## src/rtl/rvfi_dmem_check_pkg.sv

```systemverilog
// Shared constants and address helpers for the RVFI data-memory checker.
// Word width follows the RVFI_DMEM_XLEN macro so the package matches the harness XLEN.
`ifndef RVFI_DMEM_XLEN
`define RVFI_DMEM_XLEN 32
`endif
`ifndef RVFORMAL_ADDR_VALID
`define RVFORMAL_ADDR_VALID(a) 1'b1
`endif

package rvfi_dmem_check_pkg;
    localparam int PKG_XLEN = `RVFI_DMEM_XLEN;
    localparam int BYTES    = PKG_XLEN / 8;
    localparam int LANE_W   = (BYTES > 1) ? $clog2(BYTES) : 1;

    typedef logic [PKG_XLEN-1:0] addr_t;
    typedef logic [LANE_W-1:0]   lane_t;

    // Byte lane of an address inside its aligned word.
    function automatic lane_t lane_of(input addr_t addr);
        return addr[LANE_W-1:0];
    endfunction

    // Aligned word address containing a byte address.
    function automatic addr_t word_of(input addr_t addr);
        return addr & ~addr_t'(BYTES - 1);
    endfunction
endpackage

```

## src/rtl/rvfi_dmem_shadow_word.sv

```systemverilog
// One tracked word: byte-granular shadow data plus written bits, with a read view
// per slot that already includes stores from lower retire channels of the same cycle.
module rvfi_dmem_shadow_word
    import rvfi_dmem_check_pkg::*;
#(
    parameter int NRET = 1
) (
    input  logic                         clock,
    input  logic                         reset,
    input  logic [NRET*BYTES-1:0]        wr_hit,
    input  logic [NRET*BYTES*LANE_W-1:0] lane,
    input  logic [NRET*BYTES*8-1:0]      wdata,
    output logic [NRET*BYTES-1:0]        rd_written,
    output logic [NRET*BYTES*8-1:0]      rd_data
);
    localparam int NSLOT = NRET * BYTES;

    // NOTE: shadow bytes have no reset; written_q alone says whether a byte is meaningful.
    logic [7:0]       shadow_q [BYTES];
    logic [BYTES-1:0] written_q;

    // Slot s belongs to channel s/BYTES and must see stores of strictly lower channels only.
    always_comb begin
        rd_written = '0;
        rd_data    = '0;
        for (int s = 0; s < NSLOT; s++) begin
            rd_written[s]     = written_q[lane[s*LANE_W +: LANE_W]];
            rd_data[s*8 +: 8] = shadow_q[lane[s*LANE_W +: LANE_W]];
            for (int t = 0; t < NSLOT; t++) begin
                if ((t / BYTES) < (s / BYTES) && wr_hit[t] &&
                    lane[t*LANE_W +: LANE_W] == lane[s*LANE_W +: LANE_W]) begin
                    rd_written[s]     = 1'b1;
                    rd_data[s*8 +: 8] = wdata[t*8 +: 8];
                end
            end
        end
    end

    // NOTE: non-blocking updates in slot order, so the last (highest channel) store to a lane wins.
    always_ff @(posedge clock) begin
        if (reset) begin
            written_q <= '0;
        end else begin
            for (int t = 0; t < NSLOT; t++) begin
                if (wr_hit[t]) begin
                    written_q[lane[t*LANE_W +: LANE_W]] <= 1'b1;
                end
            end
        end
    end

    always_ff @(posedge clock) begin
        if (!reset) begin
            for (int t = 0; t < NSLOT; t++) begin
                if (wr_hit[t]) begin
                    shadow_q[lane[t*LANE_W +: LANE_W]] <= wdata[t*8 +: 8];
                end
            end
        end
    end
endmodule

```

## src/rtl/rvfi_dmem_multi_check.sv

```systemverilog
// RVFI data-memory consistency checker over NADDR shadowed words and NRET retire channels,
// reporting mismatches as an immediate assertion and as registered sticky status.
module rvfi_dmem_multi_check
    import rvfi_dmem_check_pkg::*;
#(
    parameter int                    XLEN       = 32,
    parameter int                    NRET       = 1,
    parameter int                    NADDR      = 2,
    parameter int                    ASSERT_EN  = 1,
    parameter int                    CNT_W      = 16,
    // Tracked addresses in simulation; formal builds pick them as solver constants.
    parameter logic [NADDR*XLEN-1:0] TRACK_ADDR = '0
) (
    input  logic                   clock,
    input  logic                   reset,
    input  logic                   enable,
    output logic [NADDR*XLEN-1:0]  dmem_addr,
    input  logic [NRET-1:0]        rvfi_valid,
    input  logic [NRET*XLEN-1:0]   rvfi_mem_addr,
    input  logic [NRET*XLEN/8-1:0] rvfi_mem_rmask,
    input  logic [NRET*XLEN/8-1:0] rvfi_mem_wmask,
    input  logic [NRET*XLEN-1:0]   rvfi_mem_rdata,
    input  logic [NRET*XLEN-1:0]   rvfi_mem_wdata,
    output logic                   err,
    output logic [$clog2(NRET):0]  err_chan,
    output logic [XLEN-1:0]        err_addr,
    output logic [CNT_W-1:0]       chk_cnt
);
    localparam int NSLOT  = NRET * BYTES;
    localparam int CHAN_W = $clog2(NRET) + 1;

`ifdef FORMAL
    (* anyconst *) logic [NADDR*XLEN-1:0] dmem_addr_raw;
`else
    logic [NADDR*XLEN-1:0] dmem_addr_raw;
    assign dmem_addr_raw = TRACK_ADDR;
`endif

    always_comb begin
        dmem_addr = '0;
        for (int n = 0; n < NADDR; n++) begin
            dmem_addr[n*XLEN +: XLEN] = word_of(dmem_addr_raw[n*XLEN +: XLEN]);
        end
    end

    // Slot s = channel*BYTES + byte; its mask bit and data byte share index s on the flat buses.
    logic [XLEN-1:0]         slot_addr  [NSLOT];
    logic [NSLOT*LANE_W-1:0] slot_lane;
    logic [NSLOT-1:0]        wr_hit     [NADDR];
    logic [NSLOT-1:0]        rd_hit     [NADDR];
    logic [NSLOT-1:0]        rd_written [NADDR];
    logic [NSLOT*8-1:0]      rd_data    [NADDR];

    always_comb begin
        slot_lane = '0;
        for (int n = 0; n < NADDR; n++) begin
            wr_hit[n] = '0;
            rd_hit[n] = '0;
        end
        for (int c = 0; c < NRET; c++) begin
            for (int i = 0; i < BYTES; i++) begin
                slot_addr[c*BYTES+i] = rvfi_mem_addr[c*XLEN +: XLEN] + XLEN'(i);
                slot_lane[(c*BYTES+i)*LANE_W +: LANE_W] = lane_of(slot_addr[c*BYTES+i]);
                for (int n = 0; n < NADDR; n++) begin
                    if (rvfi_valid[c] && `RVFORMAL_ADDR_VALID(slot_addr[c*BYTES+i]) &&
                        word_of(slot_addr[c*BYTES+i]) == dmem_addr[n*XLEN +: XLEN]) begin
                        wr_hit[n][c*BYTES+i] = rvfi_mem_wmask[c*BYTES+i];
                        rd_hit[n][c*BYTES+i] = enable && rvfi_mem_rmask[c*BYTES+i];
                    end
                end
            end
        end
    end

    for (genvar n = 0; n < NADDR; n++) begin : g_word
        rvfi_dmem_shadow_word #(
            .NRET(NRET)
        ) u_word (
            .clock      (clock),
            .reset      (reset),
            .wr_hit     (wr_hit[n]),
            .lane       (slot_lane),
            .wdata      (rvfi_mem_wdata),
            .rd_written (rd_written[n]),
            .rd_data    (rd_data[n])
        );
    end

    logic              fail_any;
    logic [CHAN_W-1:0] fail_chan;
    logic [XLEN-1:0]   fail_addr;
    logic [CNT_W:0]    num_chk;
    logic [CNT_W:0]    cnt_sum;

    // Walk slots from highest to lowest so the lowest channel, then lowest byte, is left captured.
    always_comb begin
        num_chk   = '0;
        fail_any  = 1'b0;
        fail_chan = '0;
        fail_addr = '0;
        for (int s = NSLOT - 1; s >= 0; s--) begin
            for (int n = 0; n < NADDR; n++) begin
                if (rd_hit[n][s] && rd_written[n][s]) begin
                    num_chk = num_chk + (CNT_W+1)'(1);
                    if (rd_data[n][s*8 +: 8] != rvfi_mem_rdata[s*8 +: 8]) begin
                        fail_any  = 1'b1;
                        fail_chan = CHAN_W'(s / BYTES);
                        fail_addr = slot_addr[s];
                    end
                end
            end
        end
    end

    assign cnt_sum = {1'b0, chk_cnt} + num_chk;

    if (ASSERT_EN != 0) begin : g_assert
        always_comb begin
            if (!reset) begin
                assert (!fail_any);
            end
        end
    end

    always_ff @(posedge clock) begin
        if (reset) begin
            err      <= 1'b0;
            err_chan <= '0;
            err_addr <= '0;
            chk_cnt  <= '0;
        end else begin
            chk_cnt <= cnt_sum[CNT_W] ? '1 : cnt_sum[CNT_W-1:0];
            if (fail_any && !err) begin
                err      <= 1'b1;
                err_chan <= fail_chan;
                err_addr <= fail_addr;
            end
        end
    end
endmodule

```

## config.mk

```make
export PLATFORM = asap7
export DESIGN_NAME = rvfi_dmem_multi_check
export DESIGN_NICKNAME = d
export VERILOG_FILES = /design/src/rtl/rvfi_dmem_check_pkg.sv /design/src/rtl/rvfi_dmem_shadow_word.sv /design/src/rtl/rvfi_dmem_multi_check.sv
export SDC_FILE = /design/constraint.sdc
export NUM_CORES = 1
export LEC_CHECK = 0
export BUFFER_PORTS_ARGS = -buffer_cell BUFx2_ASAP7_75t_R
export CORE_MARGIN = 2.5
export CORE_UTILIZATION = 57
export CORNER = BC
export DETAILED_ROUTE_END_ITERATION = 8
export MAX_ROUTING_LAYER = M5
export PLACE_DENSITY = 0.83
export SETUP_SLACK_MARGIN = 2.0
export SLEW_MARGIN = 20
export SYNTH_ARGS = -nofsm -noshare
export SYNTH_HDL_FRONTEND = slang
export SYNTH_SLANG_ARGS = --single-unit
```

## constraint.sdc

```tcl
# times in ps, capacitances in fF
create_clock -name clock -period 600 [get_ports clock]
set_input_delay 30 -clock clock [delete_from_list [all_inputs] [get_ports clock]]
set_output_delay 30 -clock clock [all_outputs]
set_load 1 [all_outputs]
```

## Word-level counts from Yosys, hierarchy flattened

Memory sizes are Yosys's and may differ from the RTL's.
Cells that the tools add are included.
Widths: inputs -> output; s select.

- Reductions and logical operators: 26
- Equality and inequality tests: 8
- Mux-type cells: 99
- Bitwise gates (word level): 8
- Add/sub/neg operators: 11
- Magnitude comparators: 8

Operators by type and width:

| operator | number |
|---|---|
| $mux 32 | 16 |
| $logic_not 30->1 | 4 |
| $add 17x1->17 const B | 7 |
| $mux 17 | 7 |
| $add 32x2->32 const B | 2 |
| $ne 8x8->1 | 8 |
| $mux 4 | 14 |
| $mux 1 | 49 |
| $add 32x1->32 const B | 1 |
| $or 4x4->4 | 8 |
| $logic_and 1x1->1 | 21 |
| $add 16x17->17 | 1 |
| $bmux 1 s2 | 8 |
| $mux 16 | 1 |
| $lt 2x3->1 const B | 4 |
| $demux 1 s2 | 4 |
| $ge 2x1->1 const B | 4 |
| $logic_not 1->1 | 1 |

- Bits in writable memories: 64
- Input port bits: 108
- Memories: 2
- Output and inout port bits: 114
- Flip-flop bits (word level): 57

Memory list:

| name | depth | bits a word | rd ports | clocked after memory_dff | wr ports | RTL line | source |
|---|---|---|---|---|---|---|---|
| g_word[0].u_word.shadow_q | 4 | 8 | 4 | 0 | 4 | rvfi_dmem_shadow_word.sv:19 | `logic [7:0] shadow_q [BYTES];` |
| g_word[1].u_word.shadow_q | 4 | 8 | 4 | 0 | 4 | rvfi_dmem_shadow_word.sv:19 |  |

## Logic depth before layout (Yosys ltp)

Gate-level depths: netlist (run 1).

- Depth after elaboration: 22
- Gate-level depth with buffers: 25
- Mapped depth without buffers: 20

## By module

A second synthesis (run 1) with hierarchy kept.

- Cell total of the unflattened synthesis: 1920
- Area, all modules: 209.748 um^2

By module, submodules not included:

| module | area each (um^2) | times used | cells each | sequential area each (um^2) |
|---|---|---|---|---|
| rvfi_dmem_multi_check | 83.135 | 1 | 764 | 5.540 |
| rvfi_dmem_shadow_word (g_word[0].u_word) | 63.627 | 1 | 577 | 10.498 |
| rvfi_dmem_shadow_word (g_word[1].u_word) | 62.986 | 1 | 579 | 10.498 |

## Worst setup path after synthesis (run 1)

No wires, ideal clock.

- Path type: input to register
- Start point: input port rvfi_mem_addr[15]
- End point: register chk_cnt[10]
- Setup time: 5.7 ps
- Stages: 25
- Data arrival time: 521.8 ps
- Path slack: 72.6 ps
- Required time: 594.3 ps
- Cell sequence: BUFx2 > AND4x1 > AND3x1 > BUFx3 > AND3x1 > XNOR2x2 > AND4x1 > AND4x1 > BUFx6f > XNOR2x1 > XNOR2x1 > XNOR2x1 > XNOR2x1 > XNOR2x1 > OR2x2 > BUFx6f > FAx1 > INVx1 > MAJx2 > OR2x2 > AND2x2 > OR3x1 > BUFx3 > OR4x1 > AND3x2

- Longest elaborated chain between the ends: 22

Ends and longest elaborated chain:

| element | RTL line | source |
|---|---|---|
| start: declaration | rvfi_dmem_multi_check.sv:19 | `input logic [NRET*XLEN-1:0] rvfi_mem_addr,` |
| $add 32x2->32 | rvfi_dmem_multi_check.sv:62 | `slot_addr[c*BYTES+i] = rvfi_mem_addr[c*XLEN +: XLEN] + XLEN'(i);` |
| $logic_not 30->1 | rvfi_dmem_multi_check.sv:66 | `word_of(slot_addr[c*BYTES+i]) == dmem_addr[n*XLEN +: XLEN]) begin` |
| $logic_and 1x1->1 | rvfi_dmem_multi_check.sv:65 | `` if (rvfi_valid[c] && `RVFORMAL_ADDR_VALID(slot_addr[c*BYTES+i]) && `` |
| $mux 1 | rvfi_dmem_multi_check.sv:65 |  |
| $logic_and 1x1->1 | rvfi_dmem_multi_check.sv:103 | `if (rd_hit[n][s] && rd_written[n][s]) begin` |
| $mux 1 | rvfi_dmem_multi_check.sv:103 |  |
| $add 17x1->17 | rvfi_dmem_multi_check.sv:104 | `num_chk = num_chk + (CNT_W+1)'(1);` |
| $mux 17 | rvfi_dmem_multi_check.sv:103 |  |
| (+6 left out) | - |  |
| $add 17x1->17 | rvfi_dmem_multi_check.sv:104 |  |
| $mux 17 | rvfi_dmem_multi_check.sv:103 |  |
| $add 17x1->17 | rvfi_dmem_multi_check.sv:104 |  |
| $mux 17 | rvfi_dmem_multi_check.sv:103 |  |
| $add 17x1->17 | rvfi_dmem_multi_check.sv:104 |  |
| $mux 17 (*) | rvfi_dmem_multi_check.sv:103 |  |
| $add 16x17->17 (*) | rvfi_dmem_multi_check.sv:115 | `assign cnt_sum = {1'b0, chk_cnt} + num_chk;` |
| $mux 16 (*) | rvfi_dmem_multi_check.sv:132 | `chk_cnt <= cnt_sum[CNT_W] ? '1 : cnt_sum[CNT_W-1:0];` |
| end signal: assignment | rvfi_dmem_multi_check.sv:132 |  |
| end: declaration | rvfi_dmem_multi_check.sv:27 | `output logic [CNT_W-1:0] chk_cnt` |

Mark *: on every way between the ends. The rest lies on a longest branch, timed or not.
A chain may end at the register's enable or synchronous reset.

## Worst setup path in the final report (run 1)

- Start point: input port rvfi_mem_addr[9]
- End point: register chk_cnt[10]

Same word-level chain as after synthesis.

==> results.yml, run 1 <==
timing:
  post-route-period-util: 0.878
  skew_ps: 3.10
  slew_violations: 0
  hold_ws_ps: 12.5
  hold_viol_final: 0
  timing.fmax_ghz: 1.90
  slew-limit-headroom: 0.623
  tns_ps: 0
  worst_slew_pin_slew_ps: 120
  setup_viol: 0
  rsz0062_at_grt: "no"
  timing.final.ws_setup_ps: 73.1
  min_period_ps: 527
route:
  avgRoutedWirePerCell_um: 2.36
  drt_iter0_markers: 315
  route.detailed.drc: 0
  first_pass_iters: 4
  vias: 11400
  vias_per_cell: 7.66
  final_antenna_net_count: 0
  routed_wirelength_um: 3510
setup_path:
  worstPathRequired_ps: 644
  arrival_ps: 571
  regToRegSetupSlack_ps: 97
  regToRegEndpoint: "chk_cnt[10]"
  critical_path_class: "primary input to flip-flop"
  start_kind: "primary input"
  timing.rr.start: "g_word[0].u_word.written_q[3]"
  slowest_delay_ps: 48
  path_max_fanout: 13
  path_cells: "BUFx2, AND4x1, AND4x2, AND2x2, XNOR2x2, AND3x1, AND4x1, BUFx3, NAND2x1, OR4x1, OA21x2, AO21x1, NAND3x1, XNOR2x2, FAx1, INVx1, MAJx2, OR2x2, AND2x2, OR3x1, OR4x1, AND3x2"
  slowest_stage: "AND4x1"
  r2r_cells: 21
  cp-end-kind: "flip-flop"
clock_network:
  cts_made_buffers: 9
  clock_latency_ps: 47
  postCtsHoldBufs: 0
  cts-htree-levels: 3
  cts_tree: "done"
  clockBufferDepth: 2
  clock-root-buffer: "BUFx4"
  cts_resized: 0
  clock-sinks: 59
  post-cts-setup-buffers: 0
  clk_pin_slew_worst_paths_ps: 18
power:
  ir_drop_mv: 3.64
  power.density_nw_per_um2: 3120
  p_leak_nw: 94.6
  p_total_uw: 452
min_path:
  holdCritStartpoint: "rvfi_mem_wdata[28]"
  hold_depth: 3
  min_to: "g_word[1].u_word.shadow_q[3][4]"
  hold_class: "primary input to flip-flop"
yosys:
  ys_types: 48
  synth.ff_latch_count: 59
  syn_area_um2: 141
  synth_cells: 1326
  ys.flop_type: "DFFHQNx1"
  synthArstFlopShare: 0
  seq_area_frac_synth: 0.122
  synth.top_cell.area_share: 0.122
  synthTopCellsByArea: "DFFHQNx1, BUFx2, AO21x1, NAND2x1, OA21x2"
  avgSynthCellArea_um2: 0.106
  yosysTopAreaCell: "DFFHQNx1"
  synth_warnings: 1
finish:
  drive_gt1_frac: 0.361
  design_area_um2: 145
  antennaDiodeCount: 0
  fin_cells: 1489
  fin_util: 0.601
  area_growth_pct: 2.79
  fin_nets: 1480
grt:
  m3_usage: 0.161
  grt_pass1_wl_um: 5320
  m4_usage: 0.0490
  gr-usage-all-layers: 0.121
  grt_pass1_vias: 10100
  grt_max_degree: 67
  busiest_layer: "M2"
  gr-total-overflow: 0
  use_m2: 0.211
floorplan:
  die-area_um2: 430
  start_util: 0.585
  rows: 57
  dieHeight_um: 20.7
  coreArea_um2: 241
  io_pins: 222
  die_w_um: 20.7
placed_design:
  place_area_um2: 143
  gp_congestion: 0.719
  place_ws_ps: 28.1
  dpl.hpwl_um: 2950
  dpl.cell_count: 1473
  io_buffers: 126
run_status:
  outcome: "finished clean"
job:
  drv_cap: 0
## sequential cells by signal, indices dropped and copies added (netlist names)
| name | count |
|---|---|
| chk_cnt | 16 |
| err | 1 |
| err_addr | 2 |
| g_word.u_word.shadow_q | 32 |
| g_word.u_word.written_q | 8 |
## cell usage in the layout, fill, tap and decap left out, types with 4 or more instances in the layout
cell and instances:
AND2x2 51, AND3x1 59, AND3x2 4, AND4x1 64
AND4x2 5, AND5x1 11, AND5x2 8, AO21x1 129
AO221x1 5, AO32x1 4, AOI211x1 5, AOI21x1 27
BUFx2 126, BUFx3 7, BUFx4 9, DFFHQNx1 59
INVx1 102, MAJx2 8, NAND2x1 129, NAND3x1 9
NOR2x1 79, NOR3x1 6, OA211x2 59, OA21x2 96
OA22x2 6, OAI21x1 18, OR2x2 24, OR3x1 24
OR4x1 21, OR5x1 14, TIELOx1 95, XNOR2x1 11
XNOR2x2 54, XOR2x2 21
## cells in the mapped netlist (all sizes together), types with 51 or more instances
cell,count
BUF,196
AO21,130
NAND2,129
INV,102
OA21,96
NOR2,79
AND4,69
XNOR2,65
AND3,64
DFFHQN,59
OA211,59
AND2,51
## how the worst max path moves through the flow
stage | start | to | cells past startpoint
final | rvfi_mem_addr[9] | chk_cnt[10] | 22
after global routing | rvfi_mem_addr[9] | chk_cnt[10] | 22
after CTS | rvfi_mem_addr[9] | chk_cnt[10] | 22
after detailed placement | rvfi_mem_addr[9] | chk_cnt[12] | 22
after global placement | rvfi_mem_addr[9] | chk_cnt[12] | 22
after floorplan | rvfi_mem_addr[15] | chk_cnt[10] | 25
## layer usage
| layer | share of wire | wire (um) |
|---|---|---|
| M7 | 0 | 0 |
| M6 | 0 | 0 |
| M5 | 0.062 | 218 |
| M4 | 0.16 | 559 |
| M3 | 0.41 | 1460 |
| M2 | 0.36 | 1270 |
## critical path, delay by kind of cell
kind | cells | cell delay (ps)
AND/OR/NAND/NOR | 13 | 340
XOR/XNOR | 2 | 54
buffers and inverters | 3 | 59
AO/OA/AOI/OAI | 2 | 32
adder cells (fa/ha/maj) | 2 | 48
## power breakdown
| group | internal, mW | switching [mW] |
|---|---|---|
| sequential | 0.153 | 0.00473 |
| clock | 0.0702 | 0.0631 |
| combinational | 0.0786 | 0.0820 |
## logic make-up (layout without fill, tap and decap cells)
logic type | Yosys count | count (layout) | share of synthesized area
buf+inv | 298 | 253 | 0.142
other cells | 1 | 95 | 0.000310
compound gates | 362 | 362 | 0.274
flops | 59 | 59 | 0.122
fa+ha+maj | 10 | 10 | 0.0103
simple gates | 509 | 509 | 0.351
xor+xnor | 87 | 87 | 0.100
## cell type report
cell class | instances | area [um^2]
clock buffer | 12 | 1.59
clock inverter | 4 | 0.350
fill | 1351 | 96.1
inverter | 102 | 4.46
multi-input combinational | 968 | 104
sequential | 59 | 17.2
tap | 114 | 3.32
tie | 95 | 4.16
timing repair buffer | 135 | 10.1
Power figures use the tool's default switching activity.
==> inputs of run 2 (changes only) <==
--- a/config.mk
+++ b/config.mk
@@ -7,11 +7,13 @@
 export LEC_CHECK = 0
 export BUFFER_PORTS_ARGS = -buffer_cell BUFx2_ASAP7_75t_R
 export CORE_MARGIN = 2.5
-export CORE_UTILIZATION = 57
+export CORE_UTILIZATION = 58
 export CORNER = BC
+export CTS_BUF_LIST = BUFx4_ASAP7_75t_R BUFx8_ASAP7_75t_R
 export DETAILED_ROUTE_END_ITERATION = 8
+export HOLD_SLACK_MARGIN = 8.0
 export MAX_ROUTING_LAYER = M5
-export PLACE_DENSITY = 0.83
+export PLACE_DENSITY = 0.84
 export SETUP_SLACK_MARGIN = 2.0
 export SLEW_MARGIN = 20
 export SYNTH_ARGS = -nofsm -noshare
==> results.yml, run 2 (synthesis results as in run 1) <==
run_status:
  outcome: "finished clean"
clock_network:
  clock_latency_ps: 47
  cts_made_buffers: 9
  clockBufferDepth: 2
  clock-sinks: 59
  cts-htree-levels: 3
  post-cts-setup-buffers: 0
  cts_resized: 0
  clock-root-buffer: "BUFx4"
  cts_tree: "done"
  postCtsHoldBufs: 0
  clk_pin_slew_worst_paths_ps: 18
finish:
  layout_common_cells: "NAND2x1, AO21x1, BUFx2, INVx1, OA21x2"
  design_area_um2: 145
  fin_cells: 1487
  area_growth_pct: 2.53
  drive_gt1_frac: 0.360
  antennaDiodeCount: 0
  fin_nets: 1478
  nFillCells: 1344
  largest_reg_flops: 32
min_path:
  hold_class: "primary input to flip-flop"
  hold_depth: 3
power:
  p_seq_frac: 0.369
  cell_internal_pwr_uw: 275
  power.density_nw_per_um2: 2960
  p_comb_frac: 0.377
  p_clk_frac: 0.254
  p_sw_frac: 0.357
  p_sw_uw: 152
  p_leak_nw: 93.9
  ir_drop_mv: 1.97
floorplan:
  die-area_um2: 424
  die_w_um: 20.6
  start_util: 0.589
  io_pins: 222
  dieHeight_um: 20.6
  coreArea_um2: 239
  rows: 57
timing:
  hold_viol_final: 0
  post-route-period-util: 0.879
  min_period_ps: 527
  slew_violations: 0
  worst_slew_pin_slew_ps: 122
  rsz0062_at_grt: "no"
  skew_ps: 2.95
  setup_viol: 0
  tns_ps: 0
  slew-limit-headroom: 0.620
  timing.fmax_ghz: 1.90
grt:
  m3_usage: 0.173
  gr-usage-all-layers: 0.123
  grt_pass1_wl_um: 5340
  m4_usage: 0.0416
  grt_max_degree: 65
  gr-total-overflow: 0
  use_m2: 0.212
  grt_pass1_vias: 10200
  busiest_layer: "M2"
placed_design:
  io_buffers: 126
  place_area_um2: 143
  gp_congestion: 0.761
  dpl.hpwl_um: 2960
  dpl.cell_count: 1471
setup_path:
  critical_path_class: "primary input to flip-flop"
  worstSetupStartpoint: "rvfi_mem_addr[9]"
  r2r_cells: 20
  cp-end-kind: "flip-flop"
  path_max_fanout: 13
  arrival_ps: 571
  regToRegSetupSlack_ps: 105
  timing.rr.start: "g_word[1].u_word.written_q[3]"
  regToRegEndpoint: "chk_cnt[12]"
  start_kind: "primary input"
  worstPathRequired_ps: 644
  crit_end: "chk_cnt[12]"
route:
  drt_iter0_markers: 371
  first_pass_iters: 5
  vias: 11600
  avgRoutedWirePerCell_um: 2.38
  routed_wirelength_um: 3530
  route.detailed.drc: 0
  vias_per_cell: 7.78
  final_antenna_net_count: 0
job:
  drv_cap: 0
run 2: through the flow:
stage,util,power [mW],hold WS (ps),setup WS [ps]
after detailed placement,0.597,0.321,36.5,27.0
after floorplan,-,0.309,35.4,72.6
after global placement,0.597,0.319,36.1,32.7
after global routing,0.604,0.440,11.3,64.8
after CTS,0.604,0.425,11.6,79.6
final,0.604,0.427,13.0,72.6
run 2: worst min-delay path by stage:
stage | start | endpoint
after floorplan | err | err
after global placement | err | err
after detailed placement | err | err
after CTS | reset | g_word[1].u_word.written_q[0]
after global routing | rvfi_mem_wdata[25] | g_word[1].u_word.shadow_q[1][1]
final | rvfi_mem_wdata[28] | g_word[1].u_word.shadow_q[3][4]
run 2: per-layer routing:
metal  vias to the layer above  routed length [um]  share of wire
M1                        4507                   -              -
M2                        5964                1270           0.36
M3                         933                1540           0.43
M4                         162                 515           0.15
M5                           0                 217          0.061
M6                           0                   0              0
M7                           -                   0              0
run 2: final cells by class:
class	count	area (um^2)	share of cell area
tie	95	4.16	0.0287
multi-input combinational	968	104	0.718
clock buffer	9	0.919	0.00635
tap	114	3.32	0.0230
sequential	59	17.2	0.119
timing repair buffer	133	9.91	0.0686
clock inverter	7	0.831	0.00575
inverter	102	4.46	0.0309
run 2: power by group through the flow:
stage | logic [mW] | registers [mW] | clock network [mW]
2_1_floorplan | 0.147 | 0.162 | 0
3_3_place_gp | 0.156 | 0.163 | 0
3_5_place_dp | 0.158 | 0.163 | 0
4_1_cts | 0.158 | 0.158 | 0.109
5_1_grt | 0.168 | 0.158 | 0.114
6_report | 0.161 | 0.158 | 0.109
run 2: critical path: stages:
cell     delay, ps
BUFx2           24
AND4x1          49
AND4x2          44
AND4x1          27
XOR2x2          22
AOI21x1         12
AND5x2          31
AND3x1          30
XNOR2x2         29
XNOR2x1         24
XNOR2x1         26
XNOR2x1         21
OR2x2           22
FAx1            22
INVx1           12
MAJx2           22
OR2x2           16
AND2x2          15
OR3x1           39
OR4x1           31
AND3x2          14
==> inputs of run 3 (changes only) <==
--- a/config.mk
+++ b/config.mk
@@ -14,6 +14,7 @@
 export HOLD_SLACK_MARGIN = 8.0
 export MAX_ROUTING_LAYER = M5
 export PLACE_DENSITY = 0.84
+export RECOVER_POWER = 50
 export SETUP_SLACK_MARGIN = 2.0
 export SLEW_MARGIN = 20
 export SYNTH_ARGS = -nofsm -noshare
==> results.yml, run 3 (synthesis results as in run 1) <==
route:
  drt_iter0_markers: 350
  wl_m2_um: 1270
  route.detailed.drc: 0
  vias_per_cell: 7.75
  dr_wl_m3_um: 1530
  routed_wirelength_um: 3540
  first_pass_iters: 6
  vias: 11500
  avgRoutedWirePerCell_um: 2.38
  wl_m4_um: 519
  final_antenna_net_count: 0
placed_design:
  dpl.cell_count: 1471
  dpl.hpwl_um: 2960
  place_ws_ps: 27.0
  io_buffers: 126
  gp_congestion: 0.761
timing:
  min_period_ps: 532
  rsz0062_at_grt: "no"
  post-route-period-util: 0.887
  timing.fmax_ghz: 1.88
  timing.final.ws_setup_ps: 68.0
  slew_violations: 0
  tns_ps: 0
  slew-limit-headroom: 0.620
  hold_viol_final: 0
  setup_viol: 0
  skew_ps: 2.91
  worst_slew_pin_slew_ps: 122
setup_path:
  path_cells: "BUFx2, AND5x1, AND3x1, AO21x1, AND3x1, AND5x2, AND4x1, AND4x1, OAI21x1, OA21x2, AO21x1, NAND3x1, XNOR2x2, FAx1, INVx1, MAJx2, OR2x2, AND2x2, OR3x1, OR4x1, AND3x2"
  crit_end: "chk_cnt[12]"
  timing.rr.start: "g_word[1].u_word.written_q[3]"
  start_kind: "primary input"
  worstSetupStartpoint: "rvfi_mem_addr[5]"
  worstPathRequired_ps: 644
  cp.buffers_inverters: 2
  r2r_cells: 20
  arrival_ps: 576
  path_max_fanout: 13
  worst-path-stages: 21
  crit_family: "simple AND/OR/NAND/NOR gates"
  slowest_delay_ps: 61
  regToRegEndpoint: "chk_cnt[12]"
  critical_path_class: "primary input to flip-flop"
  cp-end-kind: "flip-flop"
  slowest_stage: "AND5x1"
  regToRegSetupSlack_ps: 105
clock_network:
  clock_latency_ps: 47
  postCtsHoldBufs: 0
  cts_resized: 0
  clockBufferDepth: 2
  cts-htree-levels: 3
  clk_pin_slew_worst_paths_ps: 18
  cts_tree: "done"
  cts_made_buffers: 9
  clock-root-buffer: "BUFx4"
  clock-sinks: 59
  post-cts-setup-buffers: 0
grt:
  gr-total-overflow: 0
  grt_pass1_vias: 10200
  gr-usage-all-layers: 0.123
  grt_max_degree: 65
  grt_pass1_wl_um: 5340
floorplan:
  dieHeight_um: 20.6
  die-area_um2: 424
  die_w_um: 20.6
  rows: 57
  start_util: 0.589
  io_pins: 222
  coreArea_um2: 239
finish:
  largest_reg_flops: 32
  layout_common_cells: "NAND2x1, AO21x1, BUFx2, INVx1, OA21x2"
  nFillCells: 1347
  fin_cells: 1487
  area_growth_pct: 2.26
  fin_nets: 1478
  drive_gt1_frac: 0.357
  antennaDiodeCount: 0
power:
  power.density_nw_per_um2: 2960
  p_leak_nw: 93.8
  ir_drop_mv: 1.97
run_status:
  outcome: "finished clean"
min_path:
  hold_class: "primary input to flip-flop"
job:
  drv_cap: 0
## run 3: per-layer routing
metal | global-route usage | share of wire | up-vias
M1 | - | - | 4507
M2 | 0.212 | 0.36 | 5920
M3 | 0.173 | 0.43 | 940
M4 | 0.0416 | 0.15 | 163
M5 | 0.0350 | 0.062 | 0
M6 | - | 0 | 0
M7 | - | 0 | -
## run 3: area by class of cell
| class | count | area (um^2) | share of cell area |
|---|---|---|---|
| clock buffers | 9 | 0.919 | 0.00637 |
| clock inverters | 7 | 0.831 | 0.00576 |
| inverters | 102 | 4.46 | 0.0309 |
| multi-input cells | 968 | 103 | 0.717 |
| flip-flops and latches | 59 | 17.2 | 0.119 |
| well taps | 114 | 3.32 | 0.0231 |
| tie cells | 95 | 4.16 | 0.0288 |
| repair buffers | 133 | 9.91 | 0.0688 |
## run 3: worst min-delay path by stage
stage | from | end | slack (ps) | cells past startpoint
5_1_grt | rvfi_mem_wdata[25] | g_word[1].u_word.shadow_q[1][1] | 11 | 3
4_1_cts | reset | g_word[1].u_word.written_q[0] | 12 | 2
2_1_floorplan | err | err | 35 | 1
6_report | rvfi_mem_wdata[29] | g_word[1].u_word.shadow_q[2][5] | 13 | 3
3_5_place_dp | err | err | 36 | 1
3_3_place_gp | err | err | 36 | 1
## run 3: metrics by stage
stage                     power [mW]  instance area, um^2  utilization  hold slack, ps
final                          0.427                  144        0.602            13.1
after global placement         0.319                  143        0.597            36.1
after global routing           0.439                  144        0.602            11.3
after CTS                      0.425                  145        0.604            11.6
after floorplan                0.309                  145            -            35.4
after detailed placement       0.321                  143        0.597            36.5
## run 3: power by group
group | internal (mW) | switching (mW)
clock | 0.0434 | 0.0652
sequential | 0.153 | 0.00481
combinational | 0.0784 | 0.0822
## run 3: worst min-delay path, cell delays in order
cell    delay (ps)
BUFx2           13
AO21x1          15
OA21x2          16
